--- config.mk ---
export PLATFORM = asap7
export DESIGN_NAME = processor_boot_controller
export DESIGN_NICKNAME = d
export VERILOG_FILES = /design/src/rtl/processor_boot_controller_pkg.sv /design/src/rtl/processor_boot_controller.sv
export SDC_FILE = /design/constraint.sdc
export NUM_CORES = 1
export LEC_CHECK = 0
export BUFFER_PORTS_ARGS = -buffer_cell BUFx2_ASAP7_75t_R
export CORE_MARGIN = 0.75
export CORE_UTILIZATION = 38
export CORNER = TC
export CTS_CLUSTER_SIZE = 28
export DETAILED_ROUTE_END_ITERATION = 7
export GPL_ROUTABILITY_DRIVEN = 0
export PLACE_DENSITY_LB_ADDON = 0.1
export SYNTH_ARGS = -nofsm -noshare
export SYNTH_HDL_FRONTEND = slang
export SYNTH_SLANG_ARGS = --single-unit
--- constraint.sdc ---
# times in ps, capacitances in fF
create_clock -name clock -period 260 [get_ports clock]
set_input_delay 39 -clock clock [delete_from_list [all_inputs] [get_ports clock]]
set_output_delay 39 -clock clock [all_outputs]
set_load 0.5 [all_outputs]
--- src/rtl/processor_boot_controller_pkg.sv ---
// processor_boot_controller_pkg: shared state encoding and sizes for the boot controller
package processor_boot_controller_pkg;
  typedef enum logic [1:0] {
    CLEAR = 2'd0,
    LOAD  = 2'd1,
    RUN   = 2'd2
  } boot_state_e;
  localparam int REG_COUNT          = 64;
  localparam int REG_ADDR_WIDTH     = 6;
  localparam int WORD_WIDTH         = 32;
  localparam int DEFAULT_IMEM_DEPTH = 256;
endpackage

--- src/rtl/processor_boot_controller.sv ---
// processor_boot_controller: clears the register file, loads a host program, then runs the processor until halted
module processor_boot_controller
  import processor_boot_controller_pkg::*;
#(
  parameter int IMEM_DEPTH      = DEFAULT_IMEM_DEPTH,
  parameter int IMEM_ADDR_WIDTH = 8
) (
  input  logic                        clock,
  input  logic                        reset_n,
  input  logic                        host_valid,
  output logic                        host_ready,
  input  logic [WORD_WIDTH-1:0]       host_data,
  input  logic                        host_last,
  input  logic                        host_halt,
  output logic                        imem_write_enable,
  output logic [IMEM_ADDR_WIDTH-1:0]  imem_write_address,
  output logic [WORD_WIDTH-1:0]       imem_write_data,
  output logic                        processor_reset,
  input  logic [REG_ADDR_WIDTH-1:0]   proc_rf_write_address,
  input  logic [WORD_WIDTH-1:0]       proc_rf_write_value,
  input  logic                        proc_rf_write_enable,
  output logic [REG_ADDR_WIDTH-1:0]   register_file_write_address,
  output logic [WORD_WIDTH-1:0]       register_file_write_value,
  output logic                        register_file_write_enable,
  output logic                        running,
  output logic [IMEM_ADDR_WIDTH:0]    load_count,
  output logic                        overflow
);
  localparam logic [IMEM_ADDR_WIDTH:0] DEPTH_COUNT = (IMEM_ADDR_WIDTH + 1)'(IMEM_DEPTH);
  boot_state_e                 state, next_state;
  logic [REG_ADDR_WIDTH-1:0]   clear_count;
  logic                        transfer, full, halt;
  // Handshake, write-port mux and next-state selection
  always_comb begin
    host_ready                  = state == LOAD;
    transfer                    = host_valid & host_ready;
    full                        = load_count == DEPTH_COUNT;
    halt                        = (state == RUN) & host_halt;
    imem_write_enable           = transfer & ~full;
    imem_write_address          = load_count[IMEM_ADDR_WIDTH-1:0];
    imem_write_data             = host_data;
    register_file_write_enable  = (state == CLEAR) | ((state == RUN) & proc_rf_write_enable);
    register_file_write_address = state == CLEAR ? clear_count : proc_rf_write_address;
    register_file_write_value   = state == RUN ? proc_rf_write_value : '0;
    next_state = state == CLEAR ? (&clear_count ? LOAD : CLEAR) :
                 state == LOAD  ? (transfer & host_last ? RUN : LOAD) :
                 state == RUN   ? (host_halt ? CLEAR : RUN) : CLEAR;
  end
  // State, counters and registered processor controls; a halt re-arms the counters for the next CLEAR
  always_ff @(posedge clock or negedge reset_n) begin
    if (!reset_n) begin
      state           <= CLEAR;
      clear_count     <= '0;
      load_count      <= '0;
      overflow        <= 1'b0;
      processor_reset <= 1'b1;
      running         <= 1'b0;
    end else begin
      state           <= next_state;
      processor_reset <= next_state != RUN;
      running         <= next_state == RUN;
      clear_count     <= state == CLEAR ? clear_count + REG_ADDR_WIDTH'(1) : '0;
      load_count      <= halt ? '0 : load_count + (IMEM_ADDR_WIDTH + 1)'(imem_write_enable);
      overflow        <= ~halt & (overflow | (transfer & full));
    end
  end
endmodule

==> results.txt, run 1 <==
Status -> complete, but fails checks
Failing checks -> setup timing
Routed WL -> 599 um
Worst setup path startpoint -> load_count[1]$_DFF_PN0_
Slew Limit Fails -> 0
Filler cell count -> 334
Post-Layout Cell Count -> 341
Leak Pwr -> 0.0299 uW
Final WS setup -> -7.41 ps
Critical path data required time -> 221 ps
DR WL M4 -> 75 um
R2R setup slack -> 5 ps
Most common cell after layout, fill and taps aside -> BUFx2
Maximum clock path buffer count -> 2
Skew final -> 3.86 ps
Slew headroom -> 0.725
R2r worst-path depth -> 6
CTS tree -> built
Post-DRT Antenna Nets -> 0
CP Capture Type -> output port
Final setup viols -> 7
Mapped Cells -> 191
Total grt overflow -> 0
Min Tclk post-route -> 267 ps
Worst-Skew Late Latency -> 46 ps
Dpl cells -> 327
Worst r2r src -> running$_DFF_PN0_
Worst min path class -> input pin to flip-flop
Synthesized area -> 21.7 sq um
Maxcap violations -> 0
Syn Area/Cell -> 0.114 sq um
CP arrival -> 228 ps
Yosys reg bits -> 19
DR vias/cell -> 5.94
Critical path peak fanout -> 2
Iteration-0 DRC Markers -> 30
M3 routed WL -> 236 um
Largest net degree at the start of global routing -> 38
Routed via count -> 2026
Overall power -> 486 uW
Setup crit start kind -> flip-flop
Synth warn -> 1
Share of cells above drive strength 1 -> 0.523
Switching pwr -> 174 uW
Final period util -> 1.03
Die H -> 9.06 um
Final hold vios -> 0
Global-route wire length before repair -> 893 um
Seq/Total Area, Yosys -> 0.331
Hold_ws -> 12.3 ps
N_diodes -> 0
Sink Count -> 19
Post-detail-place hpwl -> 476 um
Num ports -> 169
Number of port buffers -> 104
DR DRC count -> 0
Wl on M2 -> 174 um
First-pass iteration count of the detailed router -> 3
Crit Reg-Reg Endpoint -> load_count[5]$_DFF_PN0_
Vias in the first global route -> 1871
Clock transition at path regs -> 32 ps
Die W -> 9.06 um
CTS root buf -> BUFx2
Worst setup endpoint -> imem_write_enable
Comb pwr share -> 0.632
Proportion of power drawn by the clock network -> 0.087
Synth top area cells -> DFFASRHQNx1 33%, BUFx2 17%, AND3x1 15%
Synth top area share -> 0.331
Sequential group share of total power -> 0.281
CP Class -> flip-flop to output port
# H-tree levels -> 1
Pwr/cell area -> 15700 mW/mm^2
Global-route usage over all layers -> 0.0870
Final Net Count -> 364
Post-synth cell types -> 25
VDD IR max -> 0.00409 V
Row cnt -> 27
Sw Ratio -> 0.358
Die area -> 82.1 sq um
Internal -> 312 uW
CTS Buf Count -> 3
Per-cell routed wire length -> 1.76 um
P&R area growth vs syn -> 42.1%
Max Fclk -> 3740 MHz
Core Area -> 54.7 sq um
Unrepaired setup endpoints after global routing -> yes
Commonest non-fill, non-tap cells in the layout -> 72 x BUFx2, 56 x BUFx3, 37 x AND3x1
Slew @ Worst Pin -> 87.8 ps
Synth area leader -> DFFASRHQNx1
Starting density of the core -> 0.397
==> sequential cells by signal, indices dropped and copies added (netlist names) <==
register	cells
clear_count	6
running	1
processor_reset	1
load_count	9
state	1
overflow	1
==> kinds of logic (layout without fill, tap and decap cells) <==
kind of cell    after synthesis  in the layout  synth area share
other cells                   1             19           0.00201
compound gates               18             18            0.0858
buf+inv                      70            148             0.217
flops                        19             19             0.331
simple gates                 78             78             0.325
xor+xnor                      5              5            0.0382
==> power by group through the flow <==
| stage | logic, uW | clock network (uW) | registers, uW |
|---|---|---|---|
| floorplan | 180 | 0 | 146 |
| global placement | 273 | 0 | 139 |
| detailed placement | 273 | 0 | 139 |
| CTS | 299 | 43.1 | 137 |
| global route | 324 | 45.9 | 139 |
| finish | 307 | 42.0 | 137 |
==> final cells by class <==
cell class | instances | area (sq um) | share of cell area
inverters | 17 | 0.758 | 0.0245
clock buffers | 4 | 0.292 | 0.00944
well taps | 54 | 1.57 | 0.0510
repair buffers | 127 | 10.5 | 0.339
multi-input cells | 101 | 9.77 | 0.316
tie cells | 19 | 0.831 | 0.0269
flip-flops and latches | 19 | 7.20 | 0.233
==> metrics by stage <==
| step | utilization | worst slack [ps] | instance area (sq um) | setup TNS, ps |
|---|---|---|---|---|
| after detailed placement | 0.528 | 28.4 | 28.9 | 0 |
| after global routing | 0.565 | -18.2 | 30.9 | -345 |
| after CTS | 0.553 | -8.57 | 30.3 | -55.2 |
| after floorplan | - | 27.2 | 22.5 | 0 |
| final | 0.565 | -7.41 | 30.9 | -41.2 |
| after global placement | 0.528 | 29.4 | 28.9 | 0 |
==> critical path, stage by stage (launching register included) <==
cell         delay [ps]
DFFASRHQNx1          64
BUFx3                21
AND4x1               27
AND4x1               34
NOR2x1               16
BUFx3                20
==> worst min path at each step <==
stage,from,end,slack (ps),cells past startpoint
after floorplan,reset_n,processor_reset$_DFF_PN1_,12,0
after global placement,reset_n,load_count[8]$_DFF_PN0_,54,1
after detailed placement,reset_n,load_count[8]$_DFF_PN0_,55,1
after CTS,host_last,running$_DFF_PN0_,11,2
after global routing,host_last,running$_DFF_PN0_,9,2
final,host_last,running$_DFF_PN0_,12,2
==> per-layer routing <==
layer | vias to the layer above | global-route usage | share of wire
M1 | 763 | - | -
M2 | 952 | 0.165 | 0.29
M3 | 169 | 0.155 | 0.39
M4 | 140 | 0.0476 | 0.13
M5 | 2 | 0.0640 | 0.19
M6 | 0 | 0.000851 | 0
M7 | - | 0 | 0
==> cells in the mapped netlist <==
master,instances
BUFx2,50
AND3x1,37
DFFASRHQNx1,19
INVx1,16
NOR2x1,8
OR3x1,8
AND2x2,7
AO21x1,6
AND4x1,5
OAI21x1,5
NAND2x1,4
OA21x2,4
OR5x1,3
XNOR2x2,3
AND3x2,2
AOI21x1,2
BUFx3,2
OR4x1,2
XNOR2x1,2
AO32x1,1
BUFx6f,1
INVx2,1
OR2x2,1
OR4x2,1
TIEHIx1,1
==> what timing repair did <==
item	in CTS	in global routing
cloned	0	0
pin swaps	2	1
endpoints found under the hold margin	18	0
setup buffers	8	2
gates resized for setup	13	32
endpoints found under the setup margin	40	42
hold buffers	1	0
No activity file was read; power rests on OpenSTA's default activity.
==> run 2, diff against run 1 <==
- ABC_AREA: unset -> 1
- CORE_UTILIZATION: 38 -> 39
==> run 2 against run 1 <==
  * The flow still finishes with violations (setup timing)
  * Final area up 10%
  * Via count is 6.7% higher
  * Area after synthesis increased by 5.0%
  * Critical endpoint is now register_file_write_value[30]
==> results.txt, run 2 <==
Final setup viols -> 27 (+20)
First-pass iteration count of the detailed router -> 2 (-1)
Maxcap violations -> 0 (unchanged)
Biggest regs -> load_count x9, clear_count x6
Max FFs per register -> 9 (unchanged)
Slew headroom -> 0.718 (-0.00760)
Unrepaired setup endpoints after global routing -> yes
Row cnt -> 28 (+3.7%)
Most common cell after layout, fill and taps aside -> BUFx2
Post-detail-place hpwl -> 424 um (-11%)
Final WS setup -> -4.72 ps (+2.69 ps)
Status -> complete, but fails checks
Setup tns final -> -53.0 ps (-11.8 ps)
CP bufs+invs -> 4 (+2)
Synth area leader -> DFFASRHQNx1
Final hold vios -> 0 (unchanged)
Slew @ Worst Pin -> 90.3 ps (+2.43 ps)
Die H -> 9.15 um (+0.94%)
Critical path data required time -> 221 ps (about the same)
Leak Pwr -> 0.0422 uW (+41%)
Syn Area/Cell -> 0.111 sq um (-2.2%)
Max Fclk -> 3780 MHz (+1.0%)
Synth warn -> 1 (unchanged)
Die W -> 9.15 um (+0.94%)
Final period util -> 1.02 (-0.0104)
Largest net degree at the start of global routing -> 35 (-7.9%)
Synth Flop Type -> DFFASRHQNx1
CTS tree -> built
Failing checks -> setup timing
Routed WL -> 599 um (unchanged)
Yosys reg bits -> 19 (unchanged)
Global-route wire length before repair -> 904 um (+1.2%)
R2r worst-path depth -> 8 (+2)
Slew Limit Fails -> 0 (unchanged)
Overall power -> 117 uW (-76%)
Vias in the first global route -> 2018 (+7.9%)
Synthesized area -> 22.8 sq um (+5.0%)
Post-Layout Cell Count -> 370 (+8.5%)
DR DRC count -> 0 (unchanged)
CP cell instances -> BUFx3 -> INVx5 -> BUFx6f -> AND3x1 -> BUFx3
CP Depth -> 5 (unchanged)
Final Net Count -> 391 (+7.4%)
Share of cells above drive strength 1 -> 0.529 (+0.00601)
DR vias/cell -> 5.84 (-1.7%)
Starting density of the core -> 0.396 (-0.000877)
Worst-Skew Late Latency -> 46 ps (about the same)
CP Capture Type -> output port
Worst r2r src -> state[0]$_DFF_PN0_
# H-tree levels -> 1 (unchanged)
Clock transition at path regs -> 33 ps (about the same)
Skew final -> 3.97 ps (+0.112 ps)
Per-cell routed wire length -> 1.62 um (-7.8%)
Largest delay share family, worst path -> buffers and inverters
Min Tclk post-route -> 265 ps (-2.69 ps)
Seq/Total Area, Yosys -> 0.316 (-0.0157)
Crit Reg-Reg Endpoint -> load_count[6]$_DFF_PN0_
Total grt overflow -> 0 (unchanged)
N_diodes -> 0 (unchanged)
Synth top area share -> 0.316 (-0.0157)
Die area -> 83.7 sq um (+1.9%)
Maximum clock path buffer count -> 2 (unchanged)
Critical path peak fanout -> 8 (+6)
Worst min path class -> input pin to async pin
Global-route usage over all layers -> 0.0811 (-0.00589)
P&R area growth vs syn -> 49.2%
Post-synth cell types -> 22 (-12%)
Slowest stage cell on the critical path -> DFFASRHQNx1
R2R setup slack -> 6 ps (about the same)
Most frequent cell after synthesis -> BUFx2
Commonest non-fill, non-tap cells in the layout -> 72 x BUFx2, 58 x BUFx3, 42 x AND3x1
Most flops, register -> load_count
Setup crit start kind -> flip-flop
Setup WS pre-CTS -> 14.2 ps (-14.2 ps)
Sink Count -> 19 (unchanged)
Mapped Cells -> 205 (+7.3%)
CTS root buf -> BUFx2
Core Area -> 57.6 sq um (+5.2%)
Hold_ws -> 11.4 ps (-0.915 ps)
Num ports -> 169 (unchanged)
Routed via count -> 2162 (+6.7%)
VDD IR max -> 0.00165 V (-60%)
Iteration-0 DRC Markers -> 44 (+47%)
Post-synthesis async set-or-reset flop share -> 1.00 (unchanged)
Most common cell on crit path -> BUFx3
CP Class -> flip-flop to output port
CTS Buf Count -> 3 (unchanged)
Synth top area cells -> DFFASRHQNx1 32%, AND3x1 17%, BUFx2 16%
Dpl cells -> 337 (+3.1%)
Pwr/cell area -> 3450 mW/mm^2 (-78%)
Post-DRT Antenna Nets -> 0 (unchanged)
Commonest cells post-synth -> 50 x BUFx2, 44 x AND3x1, 24 x INVx1, 19 x DFFASRHQNx1, 12 x NOR2x1
Number of port buffers -> 104 (unchanged)
Largest stage delay, worst path -> 70 ps (+7 ps)
CP arrival -> 226 ps (-3 ps)
## run 2: cell count changes in the layout (fill, tap and decap cells not counted), moves of 5 or more
cell,before,now
INVx1,16,23
NAND2x1,4,9
AND3x1,37,42
BUFx6f,1,6
OA21x2,4,9
OR3x1,8,0
## run 2: worst max path at each step
stage,to,from
global placement,register_file_write_address[5],running$_DFF_PN0_
global route,register_file_write_value[5],running$_DFF_PN0_
floorplan,load_count[6]$_DFF_PN0_,state[0]$_DFF_PN0_
CTS,register_file_write_value[16],running$_DFF_PN0_
detailed placement,register_file_write_address[2],running$_DFF_PN0_
finish,register_file_write_value[30],running$_DFF_PN0_
## run 2: area by class of cell
class,instances,area (sq um)
Clock buffer,4,0.292
Tie cell,19,0.831
Inverter,27,1.34
Tap cell,56,1.63
Multi-Input combinational cell,108,10.8
Fill cell,329,23.5
Sequential cell,19,7.20
Timing Repair Buffer,137,11.9
## run 2: metrics by stage
step | area, sq um | util
after global routing | 34.0 | 0.591
final | 34.0 | 0.591
after detailed placement | 29.5 | 0.513
after CTS | 32.4 | 0.562
after floorplan | 23.6 | -
after global placement | 29.5 | 0.513
## run 2: metal layers
layer / up-vias / global-route usage / wire (um)
M1: 816 / - / -
M5: 24 / 0.0362 / 41
M4: 77 / 0.0422 / 88
M7: - / 0 / 0
M2: 1072 / 0.173 / 209
M6: 0 / 0.0102 / 4
M3: 173 / 0.142 / 255
## run 2: worst reg2reg max path, stage by stage, from the launching register on
cell and delay, ps:
DFFASRHQNx1 65, BUFx6f 26, BUFx6f 20, INVx4 9
NAND3x2 13, OR4x2 56, NOR2x2 23, NAND3x1 14
AOI21x1 13
## run 2: report_power, final
part	internal, uW	total (uW)	switching (uW)	leakage (uW)
logic	8.70	15.7	6.94	0.0386
registers	59.4	59.4	0	0.00329
clock network	15.7	42.3	26.6	0.000273
## run 2: logic make-up (layout without fill, tap and decap cells)
logic type      Yosys count  in the layout  synth area share
flops                    19             19             0.316
other cells               1             19           0.00192
simple gates             79             80             0.329
xor+xnor                  2              2            0.0153
buf+inv                  78            168             0.220
compound gates           26             26             0.118
## run 2: timing repair
item,CTS,global route
gates cloned,3,3
pin swaps,27,13
setup endpoints to repair,41,42
hold buffers,1,0
setup buffers,14,10
resized for setup,42,24
hold endpoints to repair,11,0
==> run 3, diff against run 2 <==
- ABC_AREA: 1 -> 0
- CORE_UTILIZATION: 39 -> 38
- SKIP_LAST_GASP: unset -> 1
==> run 3 against run 2 <==
  * Final cell count fell by 7.3%
  * Largest cell class unchanged
  * Final area fell by 10%
  * Routed wire length rose by 1.3%
  * Critical endpoint is now register_file_write_address[5]
  * Core utilization fell by 3.2 points
  * The flow still finishes with violations (setup timing)
==> results.txt, run 3 (synthesis gave the netlist of run 1 again) <==
Most flops, register -> load_count
Unrepaired setup endpoints after global routing -> yes
Vias in the first global route -> 1878 (-6.9%)
Critical path peak fanout -> 8 (unchanged)
First-pass iteration count of the detailed router -> 2 (unchanged)
Wl on M2 -> 174 um (-17%)
Skew final -> 3.99 ps (+0.0183 ps)
Setup crit start kind -> flip-flop
Final setup viols -> 8 (-70%)
Share of cells above drive strength 1 -> 0.526 (-0.00271)
Slew Limit Fails -> 0 (unchanged)
Final hold vios -> 0 (unchanged)
Core Area -> 54.7 sq um (-4.9%)
N_diodes -> 0 (unchanged)
Leak Pwr -> 0.0282 uW (-33%)
Failing checks -> setup timing
Per-cell routed wire length -> 1.77 um (+9.3%)
Sequential group share of total power -> 0.280 (-0.226)
Sink Count -> 19 (unchanged)
Die H -> 9.06 um (-0.93%)
DR vias/cell -> 6.06 (+3.7%)
Hold_ws -> 12.3 ps (+0.907 ps)
DR DRC count -> 0 (unchanged)
CTS Buf Count -> 3 (unchanged)
Final period util -> 1.03 (+0.0124)
Slew @ Worst Pin -> 88.1 ps (-2.15 ps)
Max FFs per register -> 9 (unchanged)
Number of port buffers -> 104 (unchanged)
Internal -> 313 uW (+270%)
Max Fclk -> 3730 MHz (-1.2%)
P&R area growth vs syn -> 40.8%
CTS tree -> built
Die area -> 82.1 sq um (-1.8%)
Global-route usage over all layers -> 0.0873 (+0.00626)
Routed via count -> 2079 (-3.8%)
Comb pwr share -> 0.634 (+0.501)
M3 routed WL -> 240 um (-5.9%)
Worst-Skew Late Latency -> 46 ps (about the same)
Min Tclk post-route -> 268 ps (+3.23 ps)
Status -> complete, but fails checks
Critical path data required time -> 221 ps (about the same)
Sw Ratio -> 0.359 (+0.0732)
Slew headroom -> 0.725 (+0.00672)
Most common cell after layout, fill and taps aside -> BUFx2
CTS root buf -> BUFx2
Global-route wire length before repair -> 898 um (-0.66%)
DR WL M4 -> 79 um (-10%)
Proportion of power drawn by the clock network -> 0.086 (-0.275)
Post-placement cell area -> 28.9 sq um (-2.1%)
Clock transition at path regs -> 32 ps (about the same)
CP Class -> flip-flop to output port
Biggest regs -> load_count x9, clear_count x6
Post-detail-place hpwl -> 476 um (+12%)
Pwr/cell area -> 16000 mW/mm^2 (+360%)
CP Capture Type -> output port
Total grt overflow -> 0 (unchanged)
Num ports -> 169 (unchanged)
Worst min path class -> input pin to flip-flop
Maximum clock path buffer count -> 2 (unchanged)
Maxcap violations -> 0 (unchanged)
Row cnt -> 27 (-3.6%)
Largest net degree at the start of global routing -> 38 (+8.6%)
# H-tree levels -> 1 (unchanged)
CP arrival -> 229 ps (+3 ps)
Layout Utilization -> 0.559 (-0.0322)
Post-DRT Antenna Nets -> 0 (unchanged)
Final WS setup -> -7.95 ps (-3.23 ps)
Commonest non-fill, non-tap cells in the layout -> 104 x BUFx2, 37 x AND3x1, 25 x BUFx3
Switching pwr -> 175 uW (+420%)
Iteration-0 DRC Markers -> 34 (-23%)
Starting density of the core -> 0.397 (+0.000877)
Final Net Count -> 366 (-6.4%)
VDD IR max -> 0.00397 V (+140%)
Routed WL -> 607 um (+1.3%)
Die W -> 9.06 um (-0.93%)
Design area -> 30.6 sq um (-10%)
==> run 3: power groups by stage <==
stage | Combinational (uW) | Clock [uW] | Sequential, uW
2_1_floorplan | 180 | 0 | 146
3_3_place_gp | 273 | 0 | 139
3_5_place_dp | 273 | 0 | 139
4_1_cts | 292 | 43.1 | 137
5_1_grt | 327 | 45.9 | 139
6_report | 309 | 42.0 | 137
==> run 3: area by class of cell <==
type	instances	area, sq um
multi-input combinational	101	9.77
inverter	17	0.758
tap	54	1.57
fill	341	24.1
clock buffer	4	0.292
sequential	19	7.20
timing repair buffer	129	10.2
tie	19	0.831
==> run 3: layer usage <==
metal  track usage  vias up
M7               0        -
M6        0.000851        0
M5          0.0640        2
M4          0.0497      144
M3           0.155      178
M2           0.165      988
M1               -      767
==> run 3: timing repair <==
| item | CTS | global route |
|---|---|---|
| hold buffers | 1 | 0 |
| gates resized for setup | 8 | 6 |
| setup endpoints to repair | 40 | 42 |
| pin swaps | 2 | 5 |
| setup buffers | 8 | 4 |
| gates cloned | 0 | 0 |
| endpoints found under the hold margin | 18 | 0 |
==> run 3: path summary, 6_finish.rpt <==
path,start,slack (ps),depth (start not counted),end
max in group asynchronous,reset_n,198,2,processor_reset$_DFF_PN1_
min,host_last,12,2,running$_DFF_PN0_
max,state[0]$_DFF_PN0_,-8,5,register_file_write_address[5]
min reg2reg,overflow$_DFF_PN0_,71,2,overflow$_DFF_PN0_
max reg2reg,load_count[0]$_DFF_PN0_,5,5,load_count[5]$_DFF_PN0_
min in group asynchronous,reset_n,14,2,load_count[8]$_DFF_PN0_
==> run 3: per-stage QoR <==
step                setup TNS [ps]  cells  total power [uW]  worst slack (ps)
floorplan                        0    209               326              27.2
finish                       -49.8    343               488             -7.95
global placement                 0    327               412              29.4
CTS                          -59.6    339               472             -9.90
global route                  -393    343               512             -20.4
detailed placement               0    327               413              28.4
==> run 3: critical path, cell delays in order, from the launching register on <==
cell and delay [ps]:
DFFASRHQNx1 79, NAND2x1 25, BUFx6f 25, BUFx6f 20
AO21x1 18, BUFx3 16
